File: config.mk
export PLATFORM = asap7
export DESIGN_NAME = branch_predictor_flat
export DESIGN_NICKNAME = d
export VERILOG_FILES = /design/src/rtl/bp_pkg.sv /design/src/rtl/branch_predictor_if.sv /design/src/rtl/bp_counter2.sv /design/src/rtl/branch_predictor.sv /design/src/flat_wrapper.sv
export SDC_FILE = /design/constraint.sdc
export NUM_CORES = 1
export LEC_CHECK = 0
export ABC_AREA = 0
export BUFFER_PORTS_ARGS = -buffer_cell BUFx2_ASAP7_75t_R
export CORE_UTILIZATION = 25
export CORNER = BC
export CTS_BUF_LIST = BUFx8_ASAP7_75t_R
export DETAILED_ROUTE_END_ITERATION = 8
export HOLD_SLACK_MARGIN = 10.0
export SLEW_MARGIN = 20
export SYNTH_ARGS = -nofsm -noshare
export SYNTH_HDL_FRONTEND = slang
export SYNTH_SLANG_ARGS = --single-unit
File: constraint.sdc
# times in ps, capacitances in fF
create_clock -name clk -period 405 [get_ports clk]
set_clock_uncertainty 20 [all_clocks]
set_input_delay 0 -clock clk [delete_from_list [all_inputs] [get_ports clk]]
set_output_delay 0 -clock clk [all_outputs]
set_load 1 [all_outputs]
File: src/rtl/bp_pkg.sv
// Shared definitions for the branch predictor: 2-bit counter encodings and
// the default table depth.
package bp_pkg;

  localparam int BHT_ENTRIES_DEFAULT = 16;

  // Saturating direction counter: strongly/weakly not-taken, weakly/strongly taken.
  typedef enum logic [1:0] {
    SNT = 2'b00,
    WNT = 2'b01,
    WT  = 2'b10,
    ST  = 2'b11
  } ctr_e;

endpackage

File: src/rtl/branch_predictor_if.sv
// Signal bundle between the pipeline (master) and the branch predictor (slave).
// Optional build macro: BP_STATS_EN adds the branch/mispredict statistics outputs.
interface branch_predictor_if;

  logic [31:0] PcIf;
  logic        PredTakenIf;
  logic [31:0] PredTargetIf;
  logic        BranchValidEx;
  logic        BranchEx;
  logic [31:0] PcEx;
  logic [31:0] TargetEx;
  logic        PredTakenEx;
  logic [31:0] PredTargetEx;
  logic        FlushEx;
  logic        MispredictEx;
  logic [31:0] RedirectPcEx;
`ifdef BP_STATS_EN
  logic [31:0] BranchCntOut;
  logic [31:0] MispredCntOut;
`endif

  modport master (
    output PcIf, BranchValidEx, BranchEx, PcEx, TargetEx,
           PredTakenEx, PredTargetEx, FlushEx,
    input  PredTakenIf, PredTargetIf, MispredictEx, RedirectPcEx
`ifdef BP_STATS_EN
    , BranchCntOut, MispredCntOut
`endif
  );

  modport slave (
    input  PcIf, BranchValidEx, BranchEx, PcEx, TargetEx,
           PredTakenEx, PredTargetEx, FlushEx,
    output PredTakenIf, PredTargetIf, MispredictEx, RedirectPcEx
`ifdef BP_STATS_EN
    , BranchCntOut, MispredCntOut
`endif
  );

endinterface

File: src/rtl/bp_counter2.sv
// Next-state function of a 2-bit saturating direction counter.
module bp_counter2
  import bp_pkg::*;
(
  input  ctr_e cur,
  input  logic taken,
  output ctr_e next
);

  // Step one state toward taken or not-taken, saturating at ST and SNT.
  always_comb begin
    next = cur;
    case (cur)
      SNT:     next = taken ? WNT : SNT;
      WNT:     next = taken ? WT  : SNT;
      WT:      next = taken ? ST  : WNT;
      ST:      next = taken ? ST  : WT;
      default: next = WNT;
    endcase
  end

endmodule

File: src/rtl/branch_predictor.sv
// Direct-mapped branch target buffer with 2-bit direction counters.
// IF side looks up combinationally (no bypass of a same-cycle EX write);
// EX side trains the table and raises a redirect on a wrong prediction.
// Optional build macro: BP_STATS_EN adds saturating branch/mispredict counters.
module branch_predictor
  import bp_pkg::*;
#(
  parameter int BHT_ENTRIES = BHT_ENTRIES_DEFAULT
)
(
  input logic               clk,
  input logic               rst_n,
  branch_predictor_if.slave bus
);

  localparam int IDX_W = $clog2(BHT_ENTRIES);
  localparam int TAG_W = 30 - IDX_W;

  logic             valid_r  [BHT_ENTRIES];
  logic [TAG_W-1:0] tag_r    [BHT_ENTRIES];
  logic [31:0]      target_r [BHT_ENTRIES];
  ctr_e             ctr_r    [BHT_ENTRIES];

  logic [IDX_W-1:0] if_idx_s;
  logic [TAG_W-1:0] if_tag_s;
  logic [IDX_W-1:0] ex_idx_s;
  logic [TAG_W-1:0] ex_tag_s;
  logic             upd_s;
  logic             ex_hit_s;
  ctr_e             ctr_step_s;
  ctr_e             ctr_new_s;
  logic             ctr_wr_s;
  logic             entry_wr_s;
  logic             unused_pc_bits_s;

  assign if_idx_s = bus.PcIf[IDX_W+1:2];
  assign if_tag_s = bus.PcIf[31:IDX_W+2];
  assign ex_idx_s = bus.PcEx[IDX_W+1:2];
  assign ex_tag_s = bus.PcEx[31:IDX_W+2];

  // Instructions are word aligned, so the byte offset never selects anything.
  assign unused_pc_bits_s = ^{bus.PcIf[1:0], bus.PcEx[1:0]};

  // Fetch lookup reads the registered table, so a same-cycle update is not visible.
  assign bus.PredTakenIf  = valid_r[if_idx_s] & (tag_r[if_idx_s] == if_tag_s) & ctr_r[if_idx_s][1];
  assign bus.PredTargetIf = target_r[if_idx_s];

  assign upd_s    = bus.BranchValidEx & ~bus.FlushEx;
  assign ex_hit_s = valid_r[ex_idx_s] & (tag_r[ex_idx_s] == ex_tag_s);

  bp_counter2 u_counter2 (
    .cur   (ctr_r[ex_idx_s]),
    .taken (bus.BranchEx),
    .next  (ctr_step_s)
  );

  // Decide what the EX branch writes: train on a hit, allocate on a taken miss.
  always_comb begin
    ctr_wr_s   = 1'b0;
    entry_wr_s = 1'b0;
    ctr_new_s  = ctr_step_s;
    if (upd_s) begin
      if (ex_hit_s) begin
        ctr_wr_s   = 1'b1;
        entry_wr_s = bus.BranchEx;
        ctr_new_s  = ctr_step_s;
      end else if (bus.BranchEx) begin
        ctr_wr_s   = 1'b1;
        entry_wr_s = 1'b1;
        ctr_new_s  = WT;
      end else begin
        ctr_wr_s   = 1'b0;
        entry_wr_s = 1'b0;
        ctr_new_s  = ctr_step_s;
      end
    end else begin
      ctr_wr_s   = 1'b0;
      entry_wr_s = 1'b0;
      ctr_new_s  = ctr_step_s;
    end
  end

  assign bus.MispredictEx = upd_s & ((bus.PredTakenEx != bus.BranchEx) |
                                     (bus.BranchEx & bus.PredTakenEx &
                                      (bus.PredTargetEx != bus.TargetEx)));
  assign bus.RedirectPcEx = bus.BranchEx ? bus.TargetEx : (bus.PcEx + 32'd4);

  // Valid bits and counters: cleared to invalid / weakly-not-taken by reset.
  always_ff @(posedge clk or negedge rst_n) begin
    if (!rst_n) begin
      for (int i = 0; i < BHT_ENTRIES; i++) begin
        valid_r[i] <= 1'b0;
        ctr_r[i]   <= WNT;
      end
    end else begin
      if (ctr_wr_s) begin
        ctr_r[ex_idx_s] <= ctr_new_s;
      end
      if (entry_wr_s) begin
        valid_r[ex_idx_s] <= 1'b1;
      end
    end
  end

  // Tag and target payload; meaningless while the entry is invalid, so no reset.
  always_ff @(posedge clk) begin
    if (entry_wr_s) begin
      tag_r[ex_idx_s]    <= ex_tag_s;
      target_r[ex_idx_s] <= bus.TargetEx;
    end
  end

`ifdef BP_STATS_EN
  logic [31:0] branch_cnt_r;
  logic [31:0] mispred_cnt_r;

  // Saturating counts of resolved branches and of redirects.
  always_ff @(posedge clk or negedge rst_n) begin
    if (!rst_n) begin
      branch_cnt_r  <= 32'd0;
      mispred_cnt_r <= 32'd0;
    end else begin
      if (upd_s && (branch_cnt_r != 32'hFFFF_FFFF)) begin
        branch_cnt_r <= branch_cnt_r + 32'd1;
      end
      if (bus.MispredictEx && (mispred_cnt_r != 32'hFFFF_FFFF)) begin
        mispred_cnt_r <= mispred_cnt_r + 32'd1;
      end
    end
  end

  assign bus.BranchCntOut  = branch_cnt_r;
  assign bus.MispredCntOut = mispred_cnt_r;
`else
  // Statistics build option disabled: no counters.
`endif

endmodule

File: src/flat_wrapper.sv
// flat-port wrapper written by rule: the top's interface ports become plain ports
module branch_predictor_flat import bp_pkg::*;
#(
  parameter int BHT_ENTRIES = BHT_ENTRIES_DEFAULT
)
  (clk, rst_n, bus_PcIf, bus_BranchValidEx, bus_BranchEx, bus_PcEx, bus_TargetEx, bus_PredTakenEx, bus_PredTargetEx, bus_FlushEx, bus_PredTakenIf, bus_PredTargetIf, bus_MispredictEx, bus_RedirectPcEx);
  branch_predictor_if bus_i ();
  input logic clk;
  input logic rst_n;
  input wire logic [$bits(bus_i.PcIf)-1:0] bus_PcIf;
  input wire logic [$bits(bus_i.BranchValidEx)-1:0] bus_BranchValidEx;
  input wire logic [$bits(bus_i.BranchEx)-1:0] bus_BranchEx;
  input wire logic [$bits(bus_i.PcEx)-1:0] bus_PcEx;
  input wire logic [$bits(bus_i.TargetEx)-1:0] bus_TargetEx;
  input wire logic [$bits(bus_i.PredTakenEx)-1:0] bus_PredTakenEx;
  input wire logic [$bits(bus_i.PredTargetEx)-1:0] bus_PredTargetEx;
  input wire logic [$bits(bus_i.FlushEx)-1:0] bus_FlushEx;
  output wire logic [$bits(bus_i.PredTakenIf)-1:0] bus_PredTakenIf;
  output wire logic [$bits(bus_i.PredTargetIf)-1:0] bus_PredTargetIf;
  output wire logic [$bits(bus_i.MispredictEx)-1:0] bus_MispredictEx;
  output wire logic [$bits(bus_i.RedirectPcEx)-1:0] bus_RedirectPcEx;
  assign bus_i.PcIf = bus_PcIf;
  assign bus_i.BranchValidEx = bus_BranchValidEx;
  assign bus_i.BranchEx = bus_BranchEx;
  assign bus_i.PcEx = bus_PcEx;
  assign bus_i.TargetEx = bus_TargetEx;
  assign bus_i.PredTakenEx = bus_PredTakenEx;
  assign bus_i.PredTargetEx = bus_PredTargetEx;
  assign bus_i.FlushEx = bus_FlushEx;
  assign bus_PredTakenIf = bus_i.PredTakenIf;
  assign bus_PredTargetIf = bus_i.PredTargetIf;
  assign bus_MispredictEx = bus_i.MispredictEx;
  assign bus_RedirectPcEx = bus_i.RedirectPcEx;
  branch_predictor #(.BHT_ENTRIES(BHT_ENTRIES)) u_core (.clk(clk), .rst_n(rst_n), .bus(bus_i));
endmodule
==> results.cfg, run 1 <==
[logic_synthesis]
synthXorXnorAreaFrac_pct = 1.76
synth-compound-area-share_pct = 26.6
yosysTopAreaCellShare_pct = 35.2
netlist_area_um2 = 768
yosysMostFrequentCell = AO21x1
synthDistinctLibCells = 48
async_flop_share_pct = 4.92
ys.flop_type = DFFHQNx1
synth_seq_area_share_pct = 37.6
synth_fa_ha_area_share_pct = 0.0342
synth_seq_cells = 976
syn_avg_cell_area_um2 = 0.120
yosys.area_share.simple_pct = 25.2
syn_inst = 6413
ys_warn_count = 1
synth_common_cells = 1192 x AO21x1, 928 x DFFHQNx1, 893 x NOR2x1
yosys.area.top_type = DFFHQNx1
synthTopCellsByArea = DFFHQNx1 35%, AO21x1 14%, NOR2x1 10%
synth_comb_area_leader = compound AO/OA/AOI/OAI gates

[sta]
hold_viol = 0
timing.final.crit_share_pct = 99.0
clock.fmax_mhz = 2500
relSlewSlack_pct = 17.5
min_period_ps = 401
setup_ws_ps = 4.25
setup_tns_ps = 0
rsz0062_at_grt = no
worst_pin_slew_ps = 264
slew_viol_final = 0
setup_violations = 0

[detailed_routing]
vias_per_cell = 8.04
drtPass1Iterations = 8
vias = 61100
dr.first_iter.drc_count = 1672
drtAntennaViolNets = 0
wl_per_cell_um = 3.22
wirelength_um = 24500
drc = 0

[global_route]
grt_use_total_pct = 8.57
overflow = 0
grt_max_degree = 98
grt_pass1_wl_um = 34100
grt_pass1_vias = 52200

[setup_path]
cpPeakStageDelay_ps = 71
worst_setup_path_start_kind = input pin
cp_slowest_cell = OA211x2
cpMostUsedCell = BUFx6f
worstPathCellList = BUFx6f, INVx4, BUFx6f, BUFx6f, OA211x2, OR3x1, AND3x1, AO21x1, BUFx2
worstPathRequired_ps = 385
cp_num_buf_inv = 5
critical_path_class = input pin to output port
worstPathMaxFanout = 87
endpoint_kind = output port
worstPathArrival_ps = 381
critPathTopFamily = buffers and inverters

[floorplan]
fp.dieH_um = 57.4
num_rows = 204
initial_core_util_pct = 25.2
die_w_um = 57.4
io_pins = 200
dieArea_um2 = 3300
core_area_um2 = 3050

[layout]
drive_gt1_share_pct = 31.3
fillers = 13500
multiInputGateArea_um2 = 413
area_delta_synth_final_pct = 10.5
diodes = 0
nets = 7035
seq_area_um2 = 289

[placement]
portBuffers = 197
dpl.hpwl_um = 15700
gp_congestion = 0.587
dp_slack_ps = 11.2

[power]
leakage_nw = 526
ir_worst_vdd_mv = 4.20
power-per-cell-area_nw_per_um2 = 13400

[clock_network]
cts_buffer_depth = 3
cts_tree = built
insertion_delay_ps = 83
cts_root_buf = BUFx8
cts_buffers = 108
htreeDepth = 3
clock_sinks = 976

[status]
outcome = complete, no violations

[run]
maxCapViolCount = 0

[hold_path]
hp-class = input pin to output port
==> cell families (layout without fill, tap and decap cells) <==
group	count (synthesis)	after routing
simple gates	2180	2180
buf+inv	1125	1647
flops	976	976
compound gates	2045	2045
xor+xnor	84	84
fa+ha+maj	2	2
other cells	1	48
==> routing by layer <==
layer  global-route usage [%]  up-vias  share of wire [%]  routed length (µm)
M1                          -    22300                  -                   -
M2                       20.8    34000                 39                9610
M3                       17.0     4255                 47               11400
M4                       2.57      418                 12                2910
M5                       1.31        8                2.2                 542
M6                          0        0              0.033                   8
M7                          0        -                  0                   0
==> state kept, by name (all words and copies together) (netlist names) <==
signal,cells
u_core.target_r,512
u_core.tag_r,416
u_core.ctr_r,32
u_core.valid_r,16
==> worst register-to-register path: cells and delay by family, from the launching register on <==
family / cells / stage delay (ps)
AND/OR/NAND/NOR: 7 / 188
AO/OA/AOI/OAI: 4 / 93
flip-flops: 1 / 50
==> repair_timing <==
action | CTS | global route
endpoints found under the setup margin | 1 | 3
pin swaps | 0 | 2
resized for setup | 0 | 2
setup buffers | 3 | 8
endpoints found under the hold margin | 1010 | 0
gates cloned | 0 | 0
hold buffers | 506 | 0
==> metrics by stage <==
step | hold slack, ps | instances | instance area (µm²) | power (mW) | util [%]
6_report | 14.8 | 7596 | 849 | 11.3 | 27.8
5_1_grt | 15.9 | 7596 | 849 | 11.6 | 27.8
4_1_cts | 10.1 | 7587 | 848 | 11.3 | 27.8
3_5_place_dp | 7.60 | 6887 | 784 | 8.32 | 25.7
3_3_place_gp | 7.55 | 6887 | 784 | 8.30 | 25.7
2_1_floorplan | -45.8 | 6460 | 770 | 7.91 | -
==> cells in the final DEF, fill, tap and decap left out, types with 103 or more instances in the layout <==
cell,instances
NAND2x1,653
OR3x1,209
DFFHQNx1,928
AND2x2,169
OA21x2,103
NOR2x1,893
AO21x1,1191
BUFx2,700
BUFx8,137
BUFx3,174
INVx1,536
OA211x2,596
==> area by class of cell <==
class | count | share of cell area [%]
clock inverters | 56 | 0.352
tie cells | 48 | 0.247
clock buffers | 135 | 2.78
inverters | 503 | 2.61
flip-flops and latches | 976 | 34.0
multi-input cells | 4311 | 48.6
well taps | 614 | 2.11
repair buffers | 953 | 9.23
==> report_power, final <==
part	switching, mW	internal [mW]	total [mW]
Combinational	1.31	1.74	3.05
Sequential	0.625	4.76	5.39
Clock	1.38	1.54	2.92
Total	3.31	8.04	11.3
==> path summary, 6_finish.rpt <==
check                                    from  slack (ps)              endpoint  cells past startpoint
max reg2reg                u_core.tag_r[5][3]          39      u_core.ctr_r[18]                     11
min in group asynchronous               rst_n          24      u_core.ctr_r[22]                     12
max                               bus_PcIf[3]           4  bus_PredTargetIf[18]                      9
min reg2reg                u_core.valid_r[12]          23    u_core.valid_r[12]                      1
min                               bus_PcEx[1]          15   bus_RedirectPcEx[1]                      3
max in group asynchronous               rst_n         201      u_core.ctr_r[20]                     13
No activity file was read; power rests on OpenSTA's default activity.
==> run 2: changes to the inputs <==
==> constraint.sdc (replaced) <==
# times in ps, capacitances in fF
create_clock -name clk -period 390 [get_ports clk]
set_clock_uncertainty 20 [all_clocks]
set_input_delay 0 -clock clk [delete_from_list [all_inputs] [get_ports clk]]
set_output_delay 0 -clock clk [all_outputs]
set_load 1 [all_outputs]
==> results.cfg, run 2 (synthesized netlist as in run 1, its figures left out) <==
[status]
outcome = complete, no violations

[sta]
setup_ws_ps = 1.17
slew_viol_final = 0
hold_viol = 0
timing.final.crit_share_pct = 99.7
clock.fmax_mhz = 2570
whs_ps = 14.1
relSlewSlack_pct = 6.65
min_period_ps = 389
worst_pin_slew_ps = 299
setup_tns_ps = 0
rsz0062_at_grt = yes
setup_violations = 0

[floorplan]
core_area_um2 = 3050
die_w_um = 57.4
io_pins = 200
initial_core_util_pct = 25.2
num_rows = 204
dieArea_um2 = 3300
fp.dieH_um = 57.4

[detailed_routing]
wirelength_um = 24700
vias_per_cell = 8.05
vias = 61200
drc = 0
drtPass1Iterations = 5
drtAntennaViolNets = 0
wl_per_cell_um = 3.26
dr.first_iter.drc_count = 1588

[hold_path]
hold_path_startpoint = bus_PcEx[0]
min_to = bus_RedirectPcEx[0]
hold_path_depth = 3
hp-class = input pin to output port

[setup_path]
critical_path_class = flop to output port
worst_setup_path_start_kind = flop
r2r_setup_slack_ps = 19
worstPathArrival_ps = 369
ff2ff_path_depth = 13
worstPathMaxFanout = 3
reg2reg_to = u_core.ctr_r[5]
endpoint_kind = output port
timing.rr.start = u_core.tag_r[5][3]
worstPathRequired_ps = 370

[clock_network]
cts_buffer_depth = 3
clock_sinks = 976
cts_root_buf = BUFx8
insertion_delay_ps = 83
cts_buffers = 105
cts_tree = built
htreeDepth = 3
cts.reportedPaths.clkPinSlew_ps = 13

[placement]
dp_slack_ps = 11.7
dpl.hpwl_um = 15900
portBuffers = 197
gp_congestion = 0.601

[power]
combPwrFrac_pct = 27.0
seqPwrFrac_pct = 47.7
power-per-cell-area_nw_per_um2 = 13800
power.total_mw = 11.7
ir_worst_vdd_mv = 3.85
intPower_mw = 8.30
leakage_nw = 529
p_sw_mw = 3.43
sw_frac_of_total_pct = 29.2
clkPwrFrac_pct = 25.3

[layout]
mostFrequentLayoutCell = AO21x1
nets = 7044
most-common-layout-cells = 1191 x AO21x1, 928 x DFFHQNx1, 893 x NOR2x1
largest_reg_flops = 512
drive_gt1_share_pct = 31.4
fillers = 13400
largest-register = u_core.target_r
diodes = 0
area_delta_synth_final_pct = 10.7
utilization_pct = 27.9
largestRegisters = u_core.target_r x512, u_core.tag_r x416, u_core.ctr_r x32

[run]
maxCapViolCount = 0

[global_route]
grt_use_total_pct = 8.68
overflow = 0
grt_pass1_vias = 52600
grt_max_degree = 94
grt_pass1_wl_um = 34400
## run 2: repair_timing
item,in CTS,in global routing
hold buffers,500,1
endpoints found under the setup margin,1,5
pin swaps,10,1
setup buffers,4,6
resized for setup,2,0
endpoints found under the hold margin,1013,2
## run 2: power by group through the flow
stage	registers (mW)	logic (mW)	clock network, mW
after floorplan	5.64	2.58	0
after global placement	5.70	2.93	0
after detailed placement	5.70	2.95	0
after CTS	5.60	3.14	2.97
after global routing	5.64	3.30	3.10
final	5.60	3.17	2.96
## run 2: final cells by class
| type | count | area (µm²) | area share [%] |
|---|---|---|---|
| clock buffer | 132 | 23.1 | 2.72 |
| inverter | 503 | 22.1 | 2.60 |
| sequential | 976 | 289 | 34.0 |
| tie | 48 | 2.10 | 0.247 |
| tap | 614 | 17.9 | 2.11 |
| clock inverter | 50 | 2.57 | 0.302 |
| timing repair buffer | 965 | 80.6 | 9.48 |
| multi-input combinational | 4311 | 413 | 48.6 |
## run 2: per-layer routing
metal  up-vias  share of wire [%]  routed length, µm  track usage (%)
M7           -                  0                  0                0
M6           0             0.0040                  1                0
M5           4                2.8                687             1.59
M4         444                 13               3250             2.85
M3        4512                 46              11400             17.1
M2       33900                 38               9360             20.7
M1       22400                  -                  -                -
## run 2: per-stage QoR
| stage | area, µm² | instances |
|---|---|---|
| after CTS | 849 | 7593 |
| after detailed placement | 787 | 6907 |
| after global placement | 787 | 6907 |
| after global routing | 850 | 7599 |
| final | 850 | 7599 |
| after floorplan | 770 | 6460 |
## run 2: worst max-delay path: stages (launching register included)
cell and delay [ps]:
DFFHQNx1 49, NAND2x1 8, OA211x2 29, OR3x1 21
AND3x1 15, NOR2x1 23, OA222x2 42, AND4x1 24
AND5x1 28, AND5x1 27, BUFx3 14
## run 2: worst max path at each step
stage / from / end / cells past startpoint
CTS: u_core.tag_r[9][21] / bus_PredTakenIf / 11
finish: u_core.tag_r[1][0] / bus_PredTakenIf / 10
floorplan: u_core.tag_r[5][3] / u_core.ctr_r[26] / 13
global route: u_core.tag_r[9][21] / bus_PredTakenIf / 11
detailed placement: bus_PcIf[2] / bus_PredTakenIf / 13
global placement: bus_PcIf[2] / bus_PredTakenIf / 13
==> run 3: changes to the inputs <==
--- a/config.mk
+++ b/config.mk
@@ -9,7 +9,7 @@
 export BUFFER_PORTS_ARGS = -buffer_cell BUFx2_ASAP7_75t_R
 export CORE_UTILIZATION = 25
 export CORNER = BC
-export CTS_BUF_LIST = BUFx8_ASAP7_75t_R
+export CTS_CLUSTER_DIAMETER = 40
 export DETAILED_ROUTE_END_ITERATION = 8
 export HOLD_SLACK_MARGIN = 10.0
 export SLEW_MARGIN = 20
==> results.cfg, run 3 (synthesized netlist as in run 1, its figures left out) <==
[status]
outcome = complete, no violations

[detailed_routing]
drtPass1Iterations = 6
drtAntennaViolNets = 0
vias = 60600
drc = 0
vias_per_cell = 8.08
wl_per_cell_um = 3.28
dr.first_iter.drc_count = 1625
wirelength_um = 24600

[hold_path]
hp-class = input pin to output port

[clock_network]
cts_root_buf = BUFx16f
cts_tree = built
clock_sinks = 976
insertion_delay_ps = 81
cts.reportedPaths.clkPinSlew_ps = 14
htreeDepth = 2
cts_buffer_depth = 3
cts_buffers = 49

[power]
power-per-cell-area_nw_per_um2 = 14400
ir_worst_vdd_mv = 6.59
leakage_nw = 536

[sta]
whs_ps = 14.8
clock.fmax_mhz = 2580
timing.final.crit_share_pct = 99.5
hold_viol = 0
setup_ws_ps = 2.08
min_period_ps = 388
slew_viol_final = 0
worst_pin_slew_ps = 251
setup_violations = 0
relSlewSlack_pct = 21.5
rsz0062_at_grt = yes

[placement]
dp_slack_ps = 11.7
gp_congestion = 0.601
dpl.hpwl_um = 15900
portBuffers = 197

[layout]
mostFrequentLayoutCell = AO21x1
largest_reg_flops = 512
most-common-layout-cells = 1191 x AO21x1, 928 x DFFHQNx1, 893 x NOR2x1
largest-register = u_core.target_r
drive_gt1_share_pct = 30.9
diodes = 0
largestRegisters = u_core.target_r x512, u_core.tag_r x416, u_core.ctr_r x32
area_delta_synth_final_pct = 11.1
fillers = 13300
nets = 6988

[global_route]
grt_pass1_vias = 52100
grt_pass1_wl_um = 34300
grt_max_degree = 94
grt_use_total_pct = 8.62
overflow = 0

[setup_path]
worstPathMaxFanout = 2
worst_setup_path_start_kind = flop
critical_path_class = flop to output port
worstPathArrival_ps = 368
endpoint_kind = output port
worstPathRequired_ps = 370

[floorplan]
dieArea_um2 = 3300
initial_core_util_pct = 25.2
num_rows = 204
fp.dieH_um = 57.4
io_pins = 200
core_area_um2 = 3050
die_w_um = 57.4

[run]
maxCapViolCount = 0
-- run 3: metrics by stage --
step           instances  utilization, %  area, µm²  power [mW]  setup TNS, ps
6_report            7507            28.0        853        12.3              0
5_1_grt             7507            28.0        853        12.6          -10.9
4_1_cts             7501            28.0        852        12.3          -24.4
3_5_place_dp        6907            25.8        787        8.66              0
3_3_place_gp        6907            25.8        787        8.63              0
2_1_floorplan       6460               -        770        8.21              0
-- run 3: path summary, 6_finish.rpt --
| kind | start | to | slack (ps) | cells after the start |
|---|---|---|---|---|
| max | u_core.tag_r[9][21] | bus_PredTakenIf | 2 | 11 |
| min | bus_PcEx[0] | bus_RedirectPcEx[0] | 15 | 3 |
| max reg2reg | u_core.tag_r[5][3] | u_core.ctr_r[5] | 14 | 13 |
| min reg2reg | u_core.valid_r[11] | u_core.valid_r[11] | 23 | 1 |
| max in group asynchronous | rst_n | u_core.ctr_r[20] | 192 | 13 |
| min in group asynchronous | rst_n | u_core.ctr_r[22] | 23 | 12 |
-- run 3: repair_timing --
item                                     CTS  global route
endpoints found under the setup margin     1             5
endpoints found under the hold margin   1012             0
setup buffers                              2             6
resized for setup                          2             0
hold buffers                             502             0
pin swaps                                 10             1
-- run 3: power by group --
part           leakage, nW  total (mW)  switching, mW  internal, mW
Sequential             140        5.59          0.655          4.93
Clock                 28.9        3.55           1.44          2.11
Combinational          368        3.16           1.36          1.80
Total                  536        12.3           3.45          8.85
-- run 3: metal layers --
layer  routed length [µm]  track usage (%)  up-vias
M1                      -                -    22200
M2                   9370             20.6    33700
M3                  11500             17.1     4362
M4                   3220             2.90      358
M5                    592             1.39        4
M6                      1                0        0
M7                      0                0        -
-- run 3: worst max-delay path, cell delays in order (launching register included) --
cell,delay (ps)
DFFHQNx1,42
NAND2x1,7
OA211x2,28
OR3x1,21
OA211x2,28
AO21x2,22
XNOR2x2,23
AND4x1,21
AND5x1,26
AND5x1,27
AND5x1,27
BUFx3,14
-- run 3: cell type report --
| class | count | area [µm²] | share of cell area (%) |
|---|---|---|---|
| Clock inverter | 9 | 1.36 | 0.159 |
| Clock buffer | 81 | 27.5 | 3.22 |
| Sequential cell | 976 | 289 | 33.9 |
| Inverter | 503 | 22.1 | 2.59 |
| Tie cell | 48 | 2.10 | 0.246 |
| Timing Repair Buffer | 965 | 80.5 | 9.44 |
| Tap cell | 614 | 17.9 | 2.10 |
| Multi-Input combinational cell | 4311 | 413 | 48.4 |
